==> src/rtl/branch_cond_unit_if.sv <==
// Branch-condition bus: FLAG read port, flag-writer tracking strobes,
// decode branch request and the registered PC-select result.
interface branch_cond_unit_if #(
    parameter int PC_WIDTH = 16
);
  logic [2:0]          FlagIn;
  logic                FlagReadEnable;
  logic                FlagIssue;
  logic                FlagRetire;
  logic                BrValid;
  logic [2:0]          BrCond;
  logic [PC_WIDTH-1:0] BrTarget;
  logic [PC_WIDTH-1:0] PcPlus2;
  logic                Stall;
  logic                BrDone;
  logic                BrTaken;
  logic [PC_WIDTH-1:0] NextPc;
  logic                PendErr;

  modport master (
    output FlagIn, FlagIssue, FlagRetire, BrValid, BrCond, BrTarget, PcPlus2,
    input  FlagReadEnable, Stall, BrDone, BrTaken, NextPc, PendErr
  );

  modport slave (
    input  FlagIn, FlagIssue, FlagRetire, BrValid, BrCond, BrTarget, PcPlus2,
    output FlagReadEnable, Stall, BrDone, BrTaken, NextPc, PendErr
  );
endinterface

==> src/rtl/branch_cond_unit.sv <==
// Holds a branch until all in-flight flag writers have retired, then reads the
// FLAG register, evaluates the condition code and returns taken / next PC.
module branch_cond_unit #(
    parameter int MAX_PENDING = 3,
    parameter int PC_WIDTH    = 16
) (
    input logic                clk,
    input logic                rst,
    branch_cond_unit_if.slave  bus
);
  localparam int CW = $clog2(MAX_PENDING + 1);

  typedef enum logic [1:0] {
    IDLE = 2'd0,
    WAIT = 2'd1,
    EVAL = 2'd2
  } stateT;

  stateT               stateR;
  stateT               nextStateS;
  logic [CW-1:0]       pendingR;
  logic [CW-1:0]       pendingNextS;
  logic                pendFaultS;
  logic                acceptS;
  logic                takenS;
  logic [2:0]          condR;
  logic [PC_WIDTH-1:0] targetR;
  logic [PC_WIDTH-1:0] fallR;
  logic                doneR;
  logic                takenR;
  logic [PC_WIDTH-1:0] nextPcR;
  logic                errR;

  // Flag layout: [2]=Z [1]=V [0]=N; 3'b111 is unconditional.
  function automatic logic condMet(input logic [2:0] cc, input logic [2:0] flags);
    logic z;
    logic v;
    logic n;
    z = flags[2];
    v = flags[1];
    n = flags[0];
    case (cc)
      3'b000:  condMet = ~z;
      3'b001:  condMet = z;
      3'b010:  condMet = ~z & ~n;
      3'b011:  condMet = n;
      3'b100:  condMet = z | ~n;
      3'b101:  condMet = z | n;
      3'b110:  condMet = v;
      default: condMet = 1'b1;
    endcase
  endfunction

  // Saturating pending-writer count; over/underflow holds the count and raises a fault.
  always_comb begin
    pendingNextS = pendingR;
    pendFaultS   = 1'b0;
    if (bus.FlagIssue && !bus.FlagRetire) begin
      if (pendingR == CW'(MAX_PENDING)) begin
        pendFaultS = 1'b1;
      end else begin
        pendingNextS = pendingR + CW'(1);
      end
    end else if (bus.FlagRetire && !bus.FlagIssue) begin
      if (pendingR == {CW{1'b0}}) begin
        pendFaultS = 1'b1;
      end else begin
        pendingNextS = pendingR - CW'(1);
      end
    end else begin
      pendingNextS = pendingR;
    end
  end

  // Next-state logic; the cycle carrying BrDone never accepts a new request.
  always_comb begin
    nextStateS = stateR;
    acceptS    = 1'b0;
    case (stateR)
      IDLE: begin
        if (bus.BrValid && !doneR) begin
          acceptS = 1'b1;
          if (bus.BrCond == 3'b111 || pendingNextS == {CW{1'b0}}) begin
            nextStateS = EVAL;
          end else begin
            nextStateS = WAIT;
          end
        end else begin
          nextStateS = IDLE;
        end
      end
      WAIT: begin
        if (pendingNextS == {CW{1'b0}}) begin
          nextStateS = EVAL;
        end else begin
          nextStateS = WAIT;
        end
      end
      EVAL:    nextStateS = IDLE;
      default: nextStateS = IDLE;
    endcase
  end

  assign takenS             = condMet(condR, bus.FlagIn);
  assign bus.FlagReadEnable = (stateR == EVAL);
  assign bus.Stall          = ((stateR == IDLE) && bus.BrValid && !doneR) ||
                              (stateR == WAIT) || (stateR == EVAL);
  assign bus.BrDone         = doneR;
  assign bus.BrTaken        = takenR;
  assign bus.NextPc         = nextPcR;
  assign bus.PendErr        = errR;

  // State, pending count and sticky fault.
  always_ff @(posedge clk) begin
    if (rst) begin
      stateR   <= IDLE;
      pendingR <= {CW{1'b0}};
      errR     <= 1'b0;
    end else begin
      stateR   <= nextStateS;
      pendingR <= pendingNextS;
      if (pendFaultS) begin
        errR <= 1'b1;
      end
    end
  end

  // Request latch and registered branch result; result holds until the next EVAL.
  always_ff @(posedge clk) begin
    if (rst) begin
      condR   <= 3'b000;
      targetR <= {PC_WIDTH{1'b0}};
      fallR   <= {PC_WIDTH{1'b0}};
      doneR   <= 1'b0;
      takenR  <= 1'b0;
      nextPcR <= {PC_WIDTH{1'b0}};
    end else begin
      if (acceptS) begin
        condR   <= bus.BrCond;
        targetR <= bus.BrTarget;
        fallR   <= bus.PcPlus2;
      end
      doneR <= (stateR == EVAL);
      if (stateR == EVAL) begin
        takenR  <= takenS;
        nextPcR <= takenS ? targetR : fallR;
      end
    end
  end
endmodule
==> src/flat_wrapper.sv <==
// flat-port wrapper written by rule: the top's interface ports become plain ports
module branch_cond_unit_flat 
#(
    parameter int MAX_PENDING = 3,
    parameter int PC_WIDTH    = 16
)
  (clk, rst, bus_FlagIn, bus_FlagIssue, bus_FlagRetire, bus_BrValid, bus_BrCond, bus_BrTarget, bus_PcPlus2, bus_FlagReadEnable, bus_Stall, bus_BrDone, bus_BrTaken, bus_NextPc, bus_PendErr);
  branch_cond_unit_if #(.PC_WIDTH(PC_WIDTH)) bus_i ();
  input logic clk;
  input logic rst;
  input wire logic [$bits(bus_i.FlagIn)-1:0] bus_FlagIn;
  input wire logic [$bits(bus_i.FlagIssue)-1:0] bus_FlagIssue;
  input wire logic [$bits(bus_i.FlagRetire)-1:0] bus_FlagRetire;
  input wire logic [$bits(bus_i.BrValid)-1:0] bus_BrValid;
  input wire logic [$bits(bus_i.BrCond)-1:0] bus_BrCond;
  input wire logic [$bits(bus_i.BrTarget)-1:0] bus_BrTarget;
  input wire logic [$bits(bus_i.PcPlus2)-1:0] bus_PcPlus2;
  output wire logic [$bits(bus_i.FlagReadEnable)-1:0] bus_FlagReadEnable;
  output wire logic [$bits(bus_i.Stall)-1:0] bus_Stall;
  output wire logic [$bits(bus_i.BrDone)-1:0] bus_BrDone;
  output wire logic [$bits(bus_i.BrTaken)-1:0] bus_BrTaken;
  output wire logic [$bits(bus_i.NextPc)-1:0] bus_NextPc;
  output wire logic [$bits(bus_i.PendErr)-1:0] bus_PendErr;
  assign bus_i.FlagIn = bus_FlagIn;
  assign bus_i.FlagIssue = bus_FlagIssue;
  assign bus_i.FlagRetire = bus_FlagRetire;
  assign bus_i.BrValid = bus_BrValid;
  assign bus_i.BrCond = bus_BrCond;
  assign bus_i.BrTarget = bus_BrTarget;
  assign bus_i.PcPlus2 = bus_PcPlus2;
  assign bus_FlagReadEnable = bus_i.FlagReadEnable;
  assign bus_Stall = bus_i.Stall;
  assign bus_BrDone = bus_i.BrDone;
  assign bus_BrTaken = bus_i.BrTaken;
  assign bus_NextPc = bus_i.NextPc;
  assign bus_PendErr = bus_i.PendErr;
  branch_cond_unit #(.MAX_PENDING(MAX_PENDING), .PC_WIDTH(PC_WIDTH)) u_core (.clk(clk), .rst(rst), .bus(bus_i));
endmodule
==> config.mk <==
export PLATFORM = ihp-sg13g2
export DESIGN_NAME = branch_cond_unit_flat
export DESIGN_NICKNAME = d
export VERILOG_FILES = /design/src/rtl/branch_cond_unit_if.sv /design/src/rtl/branch_cond_unit.sv /design/src/flat_wrapper.sv
export SDC_FILE = /design/constraint.sdc
export NUM_CORES = 1
export LEC_CHECK = 0
export ABC_AREA = 1
export BUFFER_PORTS_ARGS = -buffer_cell sg13g2_buf_4
export CAP_MARGIN = 10
export CORE_UTILIZATION = 30
export DETAILED_ROUTE_END_ITERATION = 7
export HOLD_SLACK_MARGIN = 0.1
export SYNTH_ARGS = -nofsm -noshare
export SYNTH_HDL_FRONTEND = slang
export SYNTH_SLANG_ARGS = --single-unit
==> constraint.sdc <==
create_clock -name clk -period 1.3 [get_ports clk]
set_input_delay 0.13 -clock clk [delete_from_list [all_inputs] [get_ports clk]]
set_output_delay 0.13 -clock clk [all_outputs]
set_load 0.005 [all_outputs]
Yosys cells after proc, flatten, opt, wreduce, memory -nomap -nowiden:

Index checks and enable logic that the tools add are counted.

* flip-flop bits (word level): 58
* input port bits: 43
* output and inout bits: 21
* word-level logic and storage cells: 57

* add/sub/neg operators: 2
* equality and inequality tests: 10
* mux-type cells: 16
* bitwise operators: 5
* reduce and logical (&&, ||, !) cells: 15

Operators by type and width (number)
* 16-bit two-way mux: 1
* 2-bit two-way mux: 7
* 3-bit == test (second input constant): 4
* 1-bit case mux with 7 select lines: 1
* 3-bit by 2-bit == test with 1-bit output (second input constant): 2
* 2-bit logical NOT: 3
* 1-bit two-way mux: 6
* 1-bit logical AND: 5
* 2-bit == test (second input constant): 2
* 2-bit case mux with 2 select lines: 1
* 3-bit by 1-bit == test with 1-bit output (second input constant): 1
* 1-bit logical NOT: 3
* 3-bit logical NOT: 1
* 1-bit logical OR: 3
* 2-bit by 1-bit adder with 2-bit output (second input constant): 1
* 2-bit by 1-bit == test with 1-bit output (second input constant): 1
* 1-bit inverter: 2
* 1-bit bitwise OR: 2
* 2-bit by 1-bit subtractor with 2-bit output (second input constant): 1
* 1-bit bitwise AND: 1

Longest topological paths before layout:

Gate-level depths: netlist of run 1.

* depth after elaboration: 9
* mapped depth: 11
* depth with buffers taken out: 10

Worst setup path before layout of run 1:

No wires, ideal clock.

* kind: reg-to-reg
* from: register u_core.condR[1]
* to: register u_core.nextPcR[0] (netlist: u_core.bus.NextPc[0])
* setup time: 0.118 ns
* arrival: 0.860 ns
* data required time: 1.182 ns
* path slack: 0.322 ns
* stages on the path, launching flop included: 11
* buffers on the path: 2
* clock period less this slack: 0.978 ns
* path through: dfrbpq_1 nor2_2 nand2b_2 nand2_1 nand3_1 buf_4 nand2_2 buf_8 nand2_2 nor2b_2 nor2b_2

* cells in the longest elaborated chain, start to end: 3
* elaborated cells on any way between the ends: 9
* classes of those cells: 6 x eq/ne; 2 x mux; 1 x reduce/logical

RTL lines
* from (decl): line branch_cond_unit.sv:26 `logic [2:0] condR;`
* from (signal assigned): line branch_cond_unit.sv:139 `condR <= bus.BrCond;`
* 3-bit == test, or another cell as far along: line branch_cond_unit.sv:42 `case (cc)`
* 1-bit case mux with 7 select lines *: line branch_cond_unit.sv:42
* 16-bit two-way mux *: line branch_cond_unit.sv:146 `nextPcR <= takenS ? targetR : fallR;`
* to (signal assigned): line branch_cond_unit.sv:136 `nextPcR <= {PC_WIDTH{1'b0}};`
* to (signal assigned): line branch_cond_unit.sv:146
* to (decl): line branch_cond_unit.sv:31 `logic [PC_WIDTH-1:0] nextPcR;`

Every way passes the cells marked *; elsewhere a longest branch is shown, timed or not.
A chain may end at the register's enable or synchronous reset.

Final worst setup path of run 1:

* from: register u_core.condR[1]
* to: register u_core.nextPcR[14] (netlist: u_core.bus.NextPc[14])

Same word-level chain as after synthesis.

==> results.rst, run 1 <==
.. list-table::
   :header-rows: 1

   * - Metric
     - Value
   * - Site row count
     - 34
   * - Pwr dens
     - 616.3 nW/um2
   * - Worst reg2reg setup slack
     - 0.14 ns
   * - Setup repair after global routing missed its margin
     - false
   * - Cell chain of the critical path
     - inv_4, o21ai_1, nand3_1, buf_1, buf_1, nand3_1, nand2_1, nor2b_2, nor2b_2
   * - Final worst path period need
     - 1.163 ns
   * - Top-level I/O count
     - 64
   * - Number of DRC markers in iteration 0
     - between 50 and 60
   * - VDD IR-drop max
     - 0.01403 V
   * - Total number of tap cells
     - 0
   * - Mean Syn Cell Area
     - 15.04 um2
   * - Area of the die
     - 28290 um2
   * - R2r worst-path depth
     - 9
   * - Clock sinks
     - 58
   * - Max incr delay on CP
     - between 0.2 and 0.25 ns
   * - Post CTS Setup Buffer Count
     - 0
   * - Post-synth design cell area
     - 5323 um2
   * - Maximum level of the CTS H-tree
     - 4
   * - Least setup slack across all paths after layout
     - approximately 0.14 ns
   * - Static Leakage
     - 0.6317 uW
   * - Chip height
     - 168.2 um
   * - Fill count
     - roughly 1000
   * - WP data required
     - 1.51 ns
   * - Vias per std cell
     - 4.687
   * - Maximum number of pins on one net before global-route repair
     - 17
   * - # nets final
     - 588
   * - Max-fanout violation count
     - 1
   * - Port Buf Inserts
     - 63
   * - GPL Wtd Cong
     - about 0.5
   * - Core region area
     - 17030 um2
   * - Failing checks
     - max-fanout violations
   * - CP Capture Type
     - flip-flop
   * - Flip-flop and latch count after synthesis
     - 58
   * - Gr usage total
     - 0.05487
   * - Run status
     - finished with violations
   * - Total area of sequential cells
     - 2841 um2
   * - Startpoint of the worst register-to-register path
     - u_core.condR[1]$_SDFFE_PP0P_
   * - Critical Path Source Type
     - flip-flop
   * - Hold Crit Endpoint
     - u_core.targetR[6]$_SDFFE_PP0P_
   * - Number of library cell types mapped by synthesis
     - 24
   * - Clock insertion delay at the later pin of the skew report
     - 0.32 ns
   * - First-pass GRT wire length
     - 17470 um
   * - Sequential share of the synthesized area
     - 0.5337
   * - Actual transition at the worst max-transition pin
     - 0.1848 ns
   * - Average wire length per cell after detail routing
     - roughly 19 um
   * - Layout Skew
     - between 0.002 and 0.0025 ns
   * - CTS clock-pin slew for the worst setup and hold paths
     - 0.03 ns
   * - Multi-input gate area in the final layout
     - 1954 um2
   * - Total of endpoints with negative setup slack in the final report
     - 0
   * - Count of TritonRoute iterations in the first routing pass
     - 4
   * - Worst min-delay path class
     - input port to flip-flop
   * - Crit path kind
     - flip-flop to flip-flop
   * - Leftover overflow at the end of global routing
     - 0
   * - Initial Utilization
     - 0.3127
   * - Largest fanout on the critical path
     - 7
   * - Share of final-layout standard cells stronger than drive strength 1
     - 0.2222
   * - Final clock period utilization by the worst path
     - 0.8943
   * - DRC violations left
     - 0
   * - Count of maximum capacitance violations
     - 0
   * - Slew Viols, Final
     - 0
   * - Clock tree from TritonCTS
     - done
   * - Via Count
     - 2573
   * - Total count of hold-check failures in the final report
     - 0
   * - Yosys warning total
     - 1
   * - Root Buffer
     - sg13g2_buf_4
   * - Layout-stage area growth over the synthesis result
     - 46.39%
   * - Synth Instances
     - between 300 and 400
   * - DRT Wirelength
     - 10680 um
   * - Reg2Reg Capture Point
     - u_core.bus.NextPc[14]$_SDFFE_PP0P_
   * - Number of nets with antenna violations after routing
     - 0
   * - Number of global-route vias before repair
     - 2824
   * - Pre-CTS worst setup slack
     - 0.1395 ns
   * - Die boundary width
     - 168.2 um
   * - Antenna diodes
     - 0
   * - Hpwl dp
     - between 8000 and 9000 um
   * - Leading cell types in the layout, fill and taps excluded
     - sg13g2_inv_1, sg13g2_buf_4, sg13g2_a21oi_1
   * - Beginning of the worst hold path
     - rst
   * - Slew HR
     - 0.9263
   * - Data arrival, critical path
     - 1.37 ns
   * - Sum Neg Setup Slack
     - 0 ns
   * - Cell at the slowest stage of the critical path
     - sg13g2_dfrbpq_1
   * - Hold path depth
     - 4
   * - Highest clock rate
     - 860.2 MHz
   * - Antenna violations before repair
     - 0
   * - Total clock buffers created by CTS
     - 17
   * - Clk buf depth
     - 2
[critical path, delay by kind of cell (launching register included)]
kind	cells	cell delay (ns)
AOI/OAI and AO/OA	1	0.09
buffers and inverters	3	0.34
DFF	1	0.24
and+or+nand+nor	5	0.38
[cell families after synthesis]
kind of cell,count (synthesis),synth area share
and+or+nand+nor,115,0.1997
AOI/OAI and AO/OA,98,0.1673
buffers and inverters,82,0.09782
DFF,58,0.5337
other,1,0.001363
[through the flow]
| stage | area [um2] | util | total power [uW] | hold WS, ns | instances |
|---|---|---|---|---|---|
| after floorplan | 5737 | - | 3042 | 0.2538 | 411 |
| after global placement | 6753 | 0.3966 | 3293 | 0.2765 | 489 |
| after detailed placement | 6753 | 0.3966 | 3307 | 0.2807 | 489 |
| after CTS | 7782 | 0.4571 | 4845 | 0.1038 | 549 |
| after global routing | 7793 | 0.4577 | 5017 | 0.1141 | 549 |
| final | 7793 | 0.4577 | 4802 | 0.09694 | 549 |
[flip-flops by register name, summed over array words and instances (netlist names)]
signal / cells
u_core.bus.BrTaken: 1
u_core.condR: 3
u_core.stateR: 2
u_core.bus.BrDone: 1
u_core.fallR: 16
u_core.targetR: 16
u_core.bus.NextPc: 16
u_core.pendingR: 2
u_core.bus.PendErr: 1
[worst max path at each step]
stage	start	end	slack [ns]	cells past startpoint
global route	u_core.condR[1]$_SDFFE_PP0P_	u_core.bus.NextPc[15]$_SDFFE_PP0P_	0.02	9
floorplan	u_core.condR[1]$_SDFFE_PP0P_	u_core.bus.NextPc[0]$_SDFFE_PP0P_	0.32	10
CTS	u_core.stateR[1]$_SDFF_PP0_	bus_FlagReadEnable	0.02	5
detailed placement	u_core.condR[1]$_SDFFE_PP0P_	u_core.bus.NextPc[14]$_SDFFE_PP0P_	0.14	9
finish	u_core.condR[1]$_SDFFE_PP0P_	u_core.bus.NextPc[14]$_SDFFE_PP0P_	0.14	9
global placement	u_core.condR[1]$_SDFFE_PP0P_	u_core.bus.NextPc[5]$_SDFFE_PP0P_	0.19	9
[final cells by class]
cell class                      instances  area share
Multi-Input combinational cell        213      0.2508
Inverter                               61     0.04354
Tie cell                               58     0.05402
Clock buffer                           17     0.05029
Sequential cell                        58      0.3646
Timing Repair Buffer                  136      0.2326
Clock inverter                          6    0.004191
[cells in the mapped netlist, drive strengths merged]
master / instances / area, um2
inv: 61 / 339.3
a21oi: 59 / 535.2
dfrbpq: 58 / 2841
nand2: 47 / 388.3
o21ai: 38 / 344.7
nor2b: 33 / 364.7
buf: 21 / 181.4
nand3: 19 / 172.4
nor2: 10 / 76.20
nand2b: 3 / 32.66
a22oi: 1 / 10.85
and2: 1 / 9.072
nand4: 1 / 10.89
nor3: 1 / 9.072
tiehi: 1 / 7.258
[what timing repair did]
action / in CTS / in global routing
setup endpoints to repair: 0 / 2
hold buffers: 37 / 0
gates resized for setup: 0 / 4
hold endpoints to repair: 37 / 0
[metal layers]
metal   track usage  vias to the layer above  wire [um]
Metal5            0                        -          0
Metal4            0                        0         71
Metal3      0.08725                       18       4614
Metal2       0.1378                     1057       5998
Metal1            -                     1498          -
[power breakdown]
group	switching, uW	internal [uW]	total, uW
clock	512	938	1450
sequential	60.7	2620	2680
combinational	314	354	668
Power figures use the tool's default switching activity.
==> run 2: changes to the inputs <==
--- a/config.mk
+++ b/config.mk
@@ -11,6 +11,7 @@
 export CORE_UTILIZATION = 30
 export DETAILED_ROUTE_END_ITERATION = 7
 export HOLD_SLACK_MARGIN = 0.1
+export REMOVE_ABC_BUFFERS = 1
 export SYNTH_ARGS = -nofsm -noshare
 export SYNTH_HDL_FRONTEND = slang
 export SYNTH_SLANG_ARGS = --single-unit
==> run 2 against run 1 <==
The flow still finishes with violations (max-fanout violations). Clock-buffer cell count unchanged. Critical endpoint is now bus_FlagReadEnable. Hold slack better by 0.032 ns. Global-route usage about the same. Wire length down 0.48%. Maximum frequency about the same. Register-to-register slack about the same. Sequential share of layout area down 0.11 points. Combinational power up 1%. Via count up 0.86%. Total power up 0.47%. Core utilization up 0.14 points. Setup slack worse by 0.00055 ns.
==> results.rst, run 2 (synthesized netlist as in run 1, its figures left out) <==
.. list-table::
   :header-rows: 1

   * - Metric
     - Value
   * - Run status
     - finished with violations
   * - Failing checks
     - max-fanout violations
   * - Clock insertion delay at the later pin of the skew report
     - 0.33 ns (about the same)
   * - Setup repair after global routing missed its margin
     - false
   * - Vias per std cell
     - 4.753 (+1.4%)
   * - Placed Cells incl. Taps
     - 485 (-0.82%)
   * - Hold path depth
     - 4 (unchanged)
   * - Chip height
     - 168.2 um (unchanged)
   * - Maximum level of the CTS H-tree
     - 4 (unchanged)
   * - Filler-free cell count of the finished design
     - 546 (-0.55%)
   * - Highest clock rate
     - 859.8 MHz (about the same)
   * - R2r worst-path depth
     - 8 (-1)
   * - Beginning of the worst hold path
     - bus_FlagRetire
   * - Hold Crit Endpoint
     - u_core.pendingR[0]$_SDFF_PP0_
   * - Reg2Reg Capture Point
     - u_core.bus.NextPc[12]$_SDFFE_PP0P_
   * - Cell chain of the critical path
     - inv_1, nor2_1, buf_2, buf_2, buf_4
   * - Worst min-delay path class
     - input port to flip-flop
   * - Antenna diodes
     - 0 (unchanged)
   * - Clk buf depth
     - 2 (unchanged)
   * - Clock sinks
     - 58 (unchanged)
   * - DRC violations left
     - 0 (unchanged)
   * - Minimum hold slack
     - 0.1288 ns (+0.03191 ns)
   * - Slew Viols, Final
     - 0 (unchanged)
   * - Root Buffer
     - sg13g2_buf_4
   * - Area of the die
     - 28290 um2 (unchanged)
   * - VDD IR-drop max
     - 0.01227 V (-13%)
   * - Data arrival, critical path
     - 1.03 ns (-0.34 ns)
   * - Hpwl dp
     - 8323 um (-2.9%)
   * - Worst reg2reg setup slack
     - 0.14 ns (about the same)
   * - Maximum number of pins on one net before global-route repair
     - 17 (unchanged)
   * - Critical Path Source Type
     - flip-flop
   * - Number of global-route vias before repair
     - 2809 (-0.53%)
   * - Count of buffer and inverter cells on the critical path
     - 4 (+1)
   * - Via Count
     - 2595 (+0.86%)
   * - Cell at the slowest stage of the critical path
     - sg13g2_dfrbpq_1
   * - Pwr dens
     - 617.3 nW/um2 (+0.17%)
   * - Antenna violations before repair
     - 0 (unchanged)
   * - Max-fanout violation count
     - 1 (unchanged)
   * - # nets final
     - 585 (-0.51%)
   * - Startpoint of the worst register-to-register path
     - u_core.condR[1]$_SDFFE_PP0P_
   * - Leading cell types in the layout, fill and taps excluded
     - sg13g2_buf_4, sg13g2_inv_1, sg13g2_a21oi_1
   * - WP data required
     - 1.17 ns (-0.34 ns)
   * - Number of DRC markers in iteration 0
     - 87 (+50%)
   * - Largest delay share family, worst path
     - buffers and inverters
   * - Core region area
     - 17030 um2 (unchanged)
   * - Largest fanout on the critical path
     - 8 (+1)
   * - Max incr delay on CP
     - 0.18 ns (-0.06 ns)
   * - First-pass GRT wire length
     - 17190 um (-1.6%)
   * - Leftover overflow at the end of global routing
     - 0 (unchanged)
   * - Total Power Consumption
     - 4825 uW (+0.47%)
   * - Instance area at placement
     - 6773 um2 (+0.30%)
   * - Post-route cell area
     - 7816 um2 (+0.30%)
   * - Total of endpoints with negative setup slack in the final report
     - 0 (unchanged)
   * - Final clock period utilization by the worst path
     - 0.8947 (about the same)
   * - CTS clock-pin slew for the worst setup and hold paths
     - 0.03 ns (about the same)
   * - Top-level I/O count
     - 64 (unchanged)
   * - Leading cell type in the layout, fill and taps excluded
     - sg13g2_buf_4
   * - Total clock buffers created by CTS
     - 17 (unchanged)
   * - Crit path kind
     - flip-flop to primary output
   * - Total count of hold-check failures in the final report
     - 0 (unchanged)
   * - Number of nets with antenna violations after routing
     - 0 (unchanged)
   * - Most repeated library cell on the critical path
     - sg13g2_buf_2
   * - Slew HR
     - 0.9239 (-0.002381)
   * - DRT Wirelength
     - 10630 um (-0.48%)
   * - Layout Skew
     - 0.004998 ns (+0.002921 ns)
   * - Count of maximum capacitance violations
     - 0 (unchanged)
   * - Layout-stage area growth over the synthesis result
     - 46.83%
   * - Total number of tap cells
     - 0 (unchanged)
   * - Sum Neg Setup Slack
     - 0 ns (unchanged)
   * - Count of TritonRoute iterations in the first routing pass
     - 4 (unchanged)
   * - CP Capture Type
     - primary output
   * - Initial Utilization
     - 0.3127 (unchanged)
   * - Clock tree from TritonCTS
     - done
   * - Static Leakage
     - 0.6257 uW (-0.95%)
   * - Site row count
     - 34 (unchanged)
   * - GPL Wtd Cong
     - 0.4849 (-4.4%)
   * - Final worst path period need
     - 1.163 ns (+0.0005550 ns)
   * - Port Buf Inserts
     - 63 (unchanged)
   * - Share of final-layout standard cells stronger than drive strength 1
     - 0.2363 (+0.01404)
   * - Gr usage total
     - 0.05452 (-0.0003502)
   * - Die boundary width
     - 168.2 um (unchanged)
   * - Actual transition at the worst max-transition pin
     - 0.1908 ns (+0.005969 ns)
   * - Average wire length per cell after detail routing
     - 19.47 um (about the same)
-- run 2: cell type report --
class / instances / area (um2)
multi-input cells: 213 / 1958
flip-flops and latches: 58 / 2841
repair buffers: 133 / 1833
fillers: 1040 / 9210
tie cells: 58 / 420.9
clock inverters: 6 / 32.66
clock buffers: 17 / 391.9
inverters: 61 / 339.3
-- run 2: what timing repair did --
item | CTS | global route
endpoints found under the setup margin | 2 | 2
pin swaps | 0 | 1
setup buffers | 0 | 1
resized for setup | 2 | 1
hold buffers | 37 | 0
hold endpoints to repair | 40 | 0
-- run 2: how the worst max path moves through the flow --
| stage | start | endpoint | slack [ns] | depth (start not counted) |
|---|---|---|---|---|
| 3_3_place_gp | u_core.condR[1]$_SDFFE_PP0P_ | u_core.bus.NextPc[12]$_SDFFE_PP0P_ | 0.19 | 8 |
| 4_1_cts | u_core.stateR[1]$_SDFF_PP0_ | bus_FlagReadEnable | 0.07 | 5 |
| 5_1_grt | u_core.condR[1]$_SDFFE_PP0P_ | u_core.bus.NextPc[15]$_SDFFE_PP0P_ | 0.02 | 11 |
| 6_report | u_core.stateR[1]$_SDFF_PP0_ | bus_FlagReadEnable | 0.14 | 5 |
| 2_1_floorplan | u_core.stateR[0]$_SDFF_PP0_ | u_core.stateR[0]$_SDFF_PP0_ | -0.43 | 6 |
| 3_5_place_dp | u_core.condR[1]$_SDFFE_PP0P_ | u_core.bus.NextPc[12]$_SDFFE_PP0P_ | 0.13 | 8 |
-- run 2: worst register-to-register path, delay by kind of cell, from the launching register on --
kind | cells | stage delay (ns)
AO/OA/AOI/OAI | 1 | 0.09
buffers and inverters | 2 | 0.20
flip-flops | 1 | 0.24
AND/OR/NAND/NOR | 5 | 0.51
-- run 2: through the flow --
stage	setup WS [ns]	util
final	0.1369	0.4591
after global placement	0.1877	0.3978
after floorplan	-0.4346	-
after detailed placement	0.1286	0.3978
after CTS	0.06573	0.4585
after global routing	0.01860	0.4591
-- run 2: power breakdown --
part / switching [uW] / total (uW) / internal [uW]
Clock: 523 / 1460 / 939
Combinational: 314 / 677 / 363
Sequential: 61.6 / 2690 / 2620
-- run 2: layer usage --
layer,up-vias,part of all wire,GRT usage,wire (um)
Metal1,1490,-,-,-
Metal3,14,0.45,0.08737,4739
Metal5,-,0,0,0
Metal4,0,0.0086,0,91
Metal2,1091,0.55,0.1361,5802
==> run 3: changes to the inputs <==
--- a/config.mk
+++ b/config.mk
@@ -11,7 +11,9 @@
 export CORE_UTILIZATION = 30
 export DETAILED_ROUTE_END_ITERATION = 7
 export HOLD_SLACK_MARGIN = 0.1
+export MAX_ROUTING_LAYER = Metal4
 export REMOVE_ABC_BUFFERS = 1
+export SETUP_SLACK_MARGIN = 0.15
 export SYNTH_ARGS = -nofsm -noshare
 export SYNTH_HDL_FRONTEND = slang
 export SYNTH_SLANG_ARGS = --single-unit
==> run 3 against run 2 <==
The flow still finishes with violations (max-fanout violations). Hold slack got worse by 0.0035 ns. Critical path depth increased by 5. Final cell count increased by 0.73%. Final area increased by 0.86%. Sequential share of layout area decreased by 0.26 points.
==> results.rst, run 3 (synthesized netlist as in run 1, its figures left out) <==
.. list-table::
   :header-rows: 1

   * - Metric
     - Value
   * - Leftover overflow at the end of global routing
     - 0 (unchanged)
   * - Maximum level of the CTS H-tree
     - 4 (unchanged)
   * - Count of maximum capacitance violations
     - 0 (unchanged)
   * - DRT Wirelength
     - 10700 um (+0.64%)
   * - Proportion of power drawn by the clock network
     - 0.302 (about the same)
   * - Data arrival, critical path
     - 1.28 ns (+0.25 ns)
   * - Vias per std cell
     - 4.704 (-1.0%)
   * - Total count of hold-check failures in the final report
     - 0 (unchanged)
   * - Initial Utilization
     - 0.3127 (unchanged)
   * - Leading cell types in the layout, fill and taps excluded
     - sg13g2_buf_4, sg13g2_inv_1, sg13g2_a21oi_1, sg13g2_tiehi, sg13g2_dfrbpq_1
   * - Number of DRC markers in iteration 0
     - 91 (+4.6%)
   * - Count of TritonRoute iterations in the first routing pass
     - 4 (unchanged)
   * - Layout-stage area growth over the synthesis result
     - 48.09%
   * - Number of global-route vias before repair
     - 2859 (+1.8%)
   * - Final clock period utilization by the worst path
     - 0.8225 (-0.07218)
   * - Layout Skew
     - 0.003553 ns (-0.001444 ns)
   * - Critical Path Source Type
     - flip-flop
   * - Cell-internal power
     - 3940 uW (+0.36%)
   * - Fraction of power consumed by combinational cells
     - 0.143 (+0.003)
   * - Site row count
     - 34 (unchanged)
   * - Root Buffer
     - sg13g2_buf_4
   * - Number of nets with antenna violations after routing
     - 0 (unchanged)
   * - Actual transition at the worst max-transition pin
     - 0.1932 ns (+0.002483 ns)
   * - VDD IR-drop max
     - 0.01165 V (-5.0%)
   * - Slew Viols, Final
     - 0 (unchanged)
   * - Maximum number of pins on one net before global-route repair
     - 17 (unchanged)
   * - Share of final-layout standard cells stronger than drive strength 1
     - 0.2545 (+0.01828)
   * - Area of the die
     - 28290 um2 (unchanged)
   * - First-pass GRT wire length
     - 17380 um (+1.1%)
   * - Setup repair after global routing missed its margin
     - false
   * - CP Capture Type
     - flip-flop
   * - Total of endpoints with negative setup slack in the final report
     - 0 (unchanged)
   * - Failing checks
     - max-fanout violations
   * - Sum Neg Setup Slack
     - 0 ns (unchanged)
   * - Clock sinks
     - 58 (unchanged)
   * - Worst min-delay path class
     - input port to flip-flop
   * - Average wire length per cell after detail routing
     - 19.46 um (about the same)
   * - # nets final
     - 589 (+0.68%)
   * - WP data required
     - 1.52 ns (+0.35 ns)
   * - Pwr dens
     - 614.3 nW/um2 (-0.48%)
   * - Crit path kind
     - flip-flop to flip-flop
   * - Hpwl dp
     - 8323 um (unchanged)
   * - Post-route cell area
     - 7884 um2 (+0.86%)
   * - Filler-free cell count of the finished design
     - 550 (+0.73%)
   * - Core region area
     - 17030 um2 (unchanged)
   * - GPL Wtd Cong
     - 0.6001 (+24%)
   * - Static Leakage
     - 0.6225 uW (-0.50%)
   * - Max-fanout violation count
     - 1 (unchanged)
   * - Total clock buffers created by CTS
     - 17 (unchanged)
   * - Highest clock rate
     - 935.2 MHz (+8.8%)
   * - Gr usage total
     - 0.07652 (+0.02200)
   * - Antenna diodes
     - 0 (unchanged)
   * - Slew HR
     - 0.9229 (-0.0009900)
   * - Final worst path period need
     - 1.069 ns (-0.09383 ns)
   * - Placed Cells incl. Taps
     - 485 (unchanged)
   * - Top-level I/O count
     - 64 (unchanged)
   * - Total number of tap cells
     - 0 (unchanged)
   * - Switching part of the total power
     - 0.1864 (about the same)
   * - Die boundary width
     - 168.2 um (unchanged)
   * - DRC violations left
     - 0 (unchanged)
   * - Minimum hold slack
     - 0.1254 ns (-0.003495 ns)
   * - Antenna violations before repair
     - 0 (unchanged)
   * - Largest fanout on the critical path
     - 5 (-3)
   * - CTS clock-pin slew for the worst setup and hold paths
     - 0.03 ns (about the same)
   * - Total Power Consumption
     - 4843 uW (+0.37%)
   * - Run status
     - finished with violations
   * - Via Count
     - 2587 (-0.31%)
   * - Switch Pwr
     - 902.6 uW (+0.45%)
   * - Port Buf Inserts
     - 63 (unchanged)
   * - Sequential share of power
     - 0.555 (-0.002)
   * - Clock tree from TritonCTS
     - done
   * - Clk buf depth
     - 2 (unchanged)
   * - Leading cell type in the layout, fill and taps excluded
     - sg13g2_buf_4
   * - Chip height
     - 168.2 um (unchanged)
   * - Clock insertion delay at the later pin of the skew report
     - 0.33 ns (about the same)
   * - Instance area at placement
     - 6773 um2 (unchanged)
-- run 3: cell types whose count changed in the layout (fill, tap and decap cells not counted), sizes merged --
cell  previous run  this run
buf            113       117
-- run 3: worst max-delay path, stage by stage, from the launching register on --
cell and delay (ns):
sg13g2_dfrbpq_2 0.21, sg13g2_nor2_2 0.07, sg13g2_nand2b_2 0.05, sg13g2_nand2_1 0.04, sg13g2_nand3_1 0.11, sg13g2_buf_1 0.11, sg13g2_nand2_2 0.06, sg13g2_buf_2 0.13
sg13g2_nand2_2 0.06, sg13g2_nor2b_2 0.09, sg13g2_nor2b_2 0.04
-- run 3: layout make-up --
class | count | area, um2
Multi-Input combinational cell | 213 | 1970
Inverter | 61 | 342.9
Timing Repair Buffer | 137 | 1880
Sequential cell | 58 | 2845
Tie cell | 58 | 420.9
Clock buffer | 17 | 391.9
Clock inverter | 6 | 32.66
Fill cell | 1038 | 9143
-- run 3: final timing paths --
| path | from | end | slack, ns | cells after the start |
|---|---|---|---|---|
| worst max-delay path | u_core.condR[1]$_SDFFE_PP0P_ | u_core.bus.NextPc[0]$_SDFFE_PP0P_ | 0.23 | 10 |
| worst max register to register | u_core.condR[1]$_SDFFE_PP0P_ | u_core.bus.NextPc[0]$_SDFFE_PP0P_ | 0.23 | 10 |
| worst min register to register | u_core.fallR[9]$_SDFFE_PP0P_ | u_core.fallR[9]$_SDFFE_PP0P_ | 0.28 | 2 |
| worst min-delay path | bus_FlagRetire | u_core.pendingR[0]$_SDFF_PP0_ | 0.13 | 4 |
-- run 3: power groups by stage --
stage / Combinational [uW] / Sequential (uW) / Clock, uW
detailed placement: 609 / 2710 / 0
finish: 695 / 2690 / 1460
global route: 776 / 2700 / 1580
global placement: 597 / 2710 / 0
CTS: 695 / 2690 / 1490
floorplan: 319 / 2690 / 0
-- run 3: layer usage --
metal / vias up / GRT usage / wire length (um)
Metal1: 1497 / - / -
Metal2: 1075 / 0.1398 / 5943
Metal3: 15 / 0.08664 / 4694
Metal4: 0 / 0 / 63
Metal5: - / - / 0
-- run 3: metrics by stage --
stage	util	setup slack (ns)
2_1_floorplan	-	-0.4346
3_3_place_gp	0.3978	0.1877
3_5_place_dp	0.3978	0.1286
4_1_cts	0.4608	0.1573
5_1_grt	0.4630	0.1601
6_report	0.4630	0.2307
-- run 3: timing repair --
action,CTS,global route
setup endpoints to repair,7,11
pin swaps,3,0
hold buffers,37,0
cloned,0,0
hold endpoints to repair,40,0
setup buffers,4,1
gates resized for setup,4,11
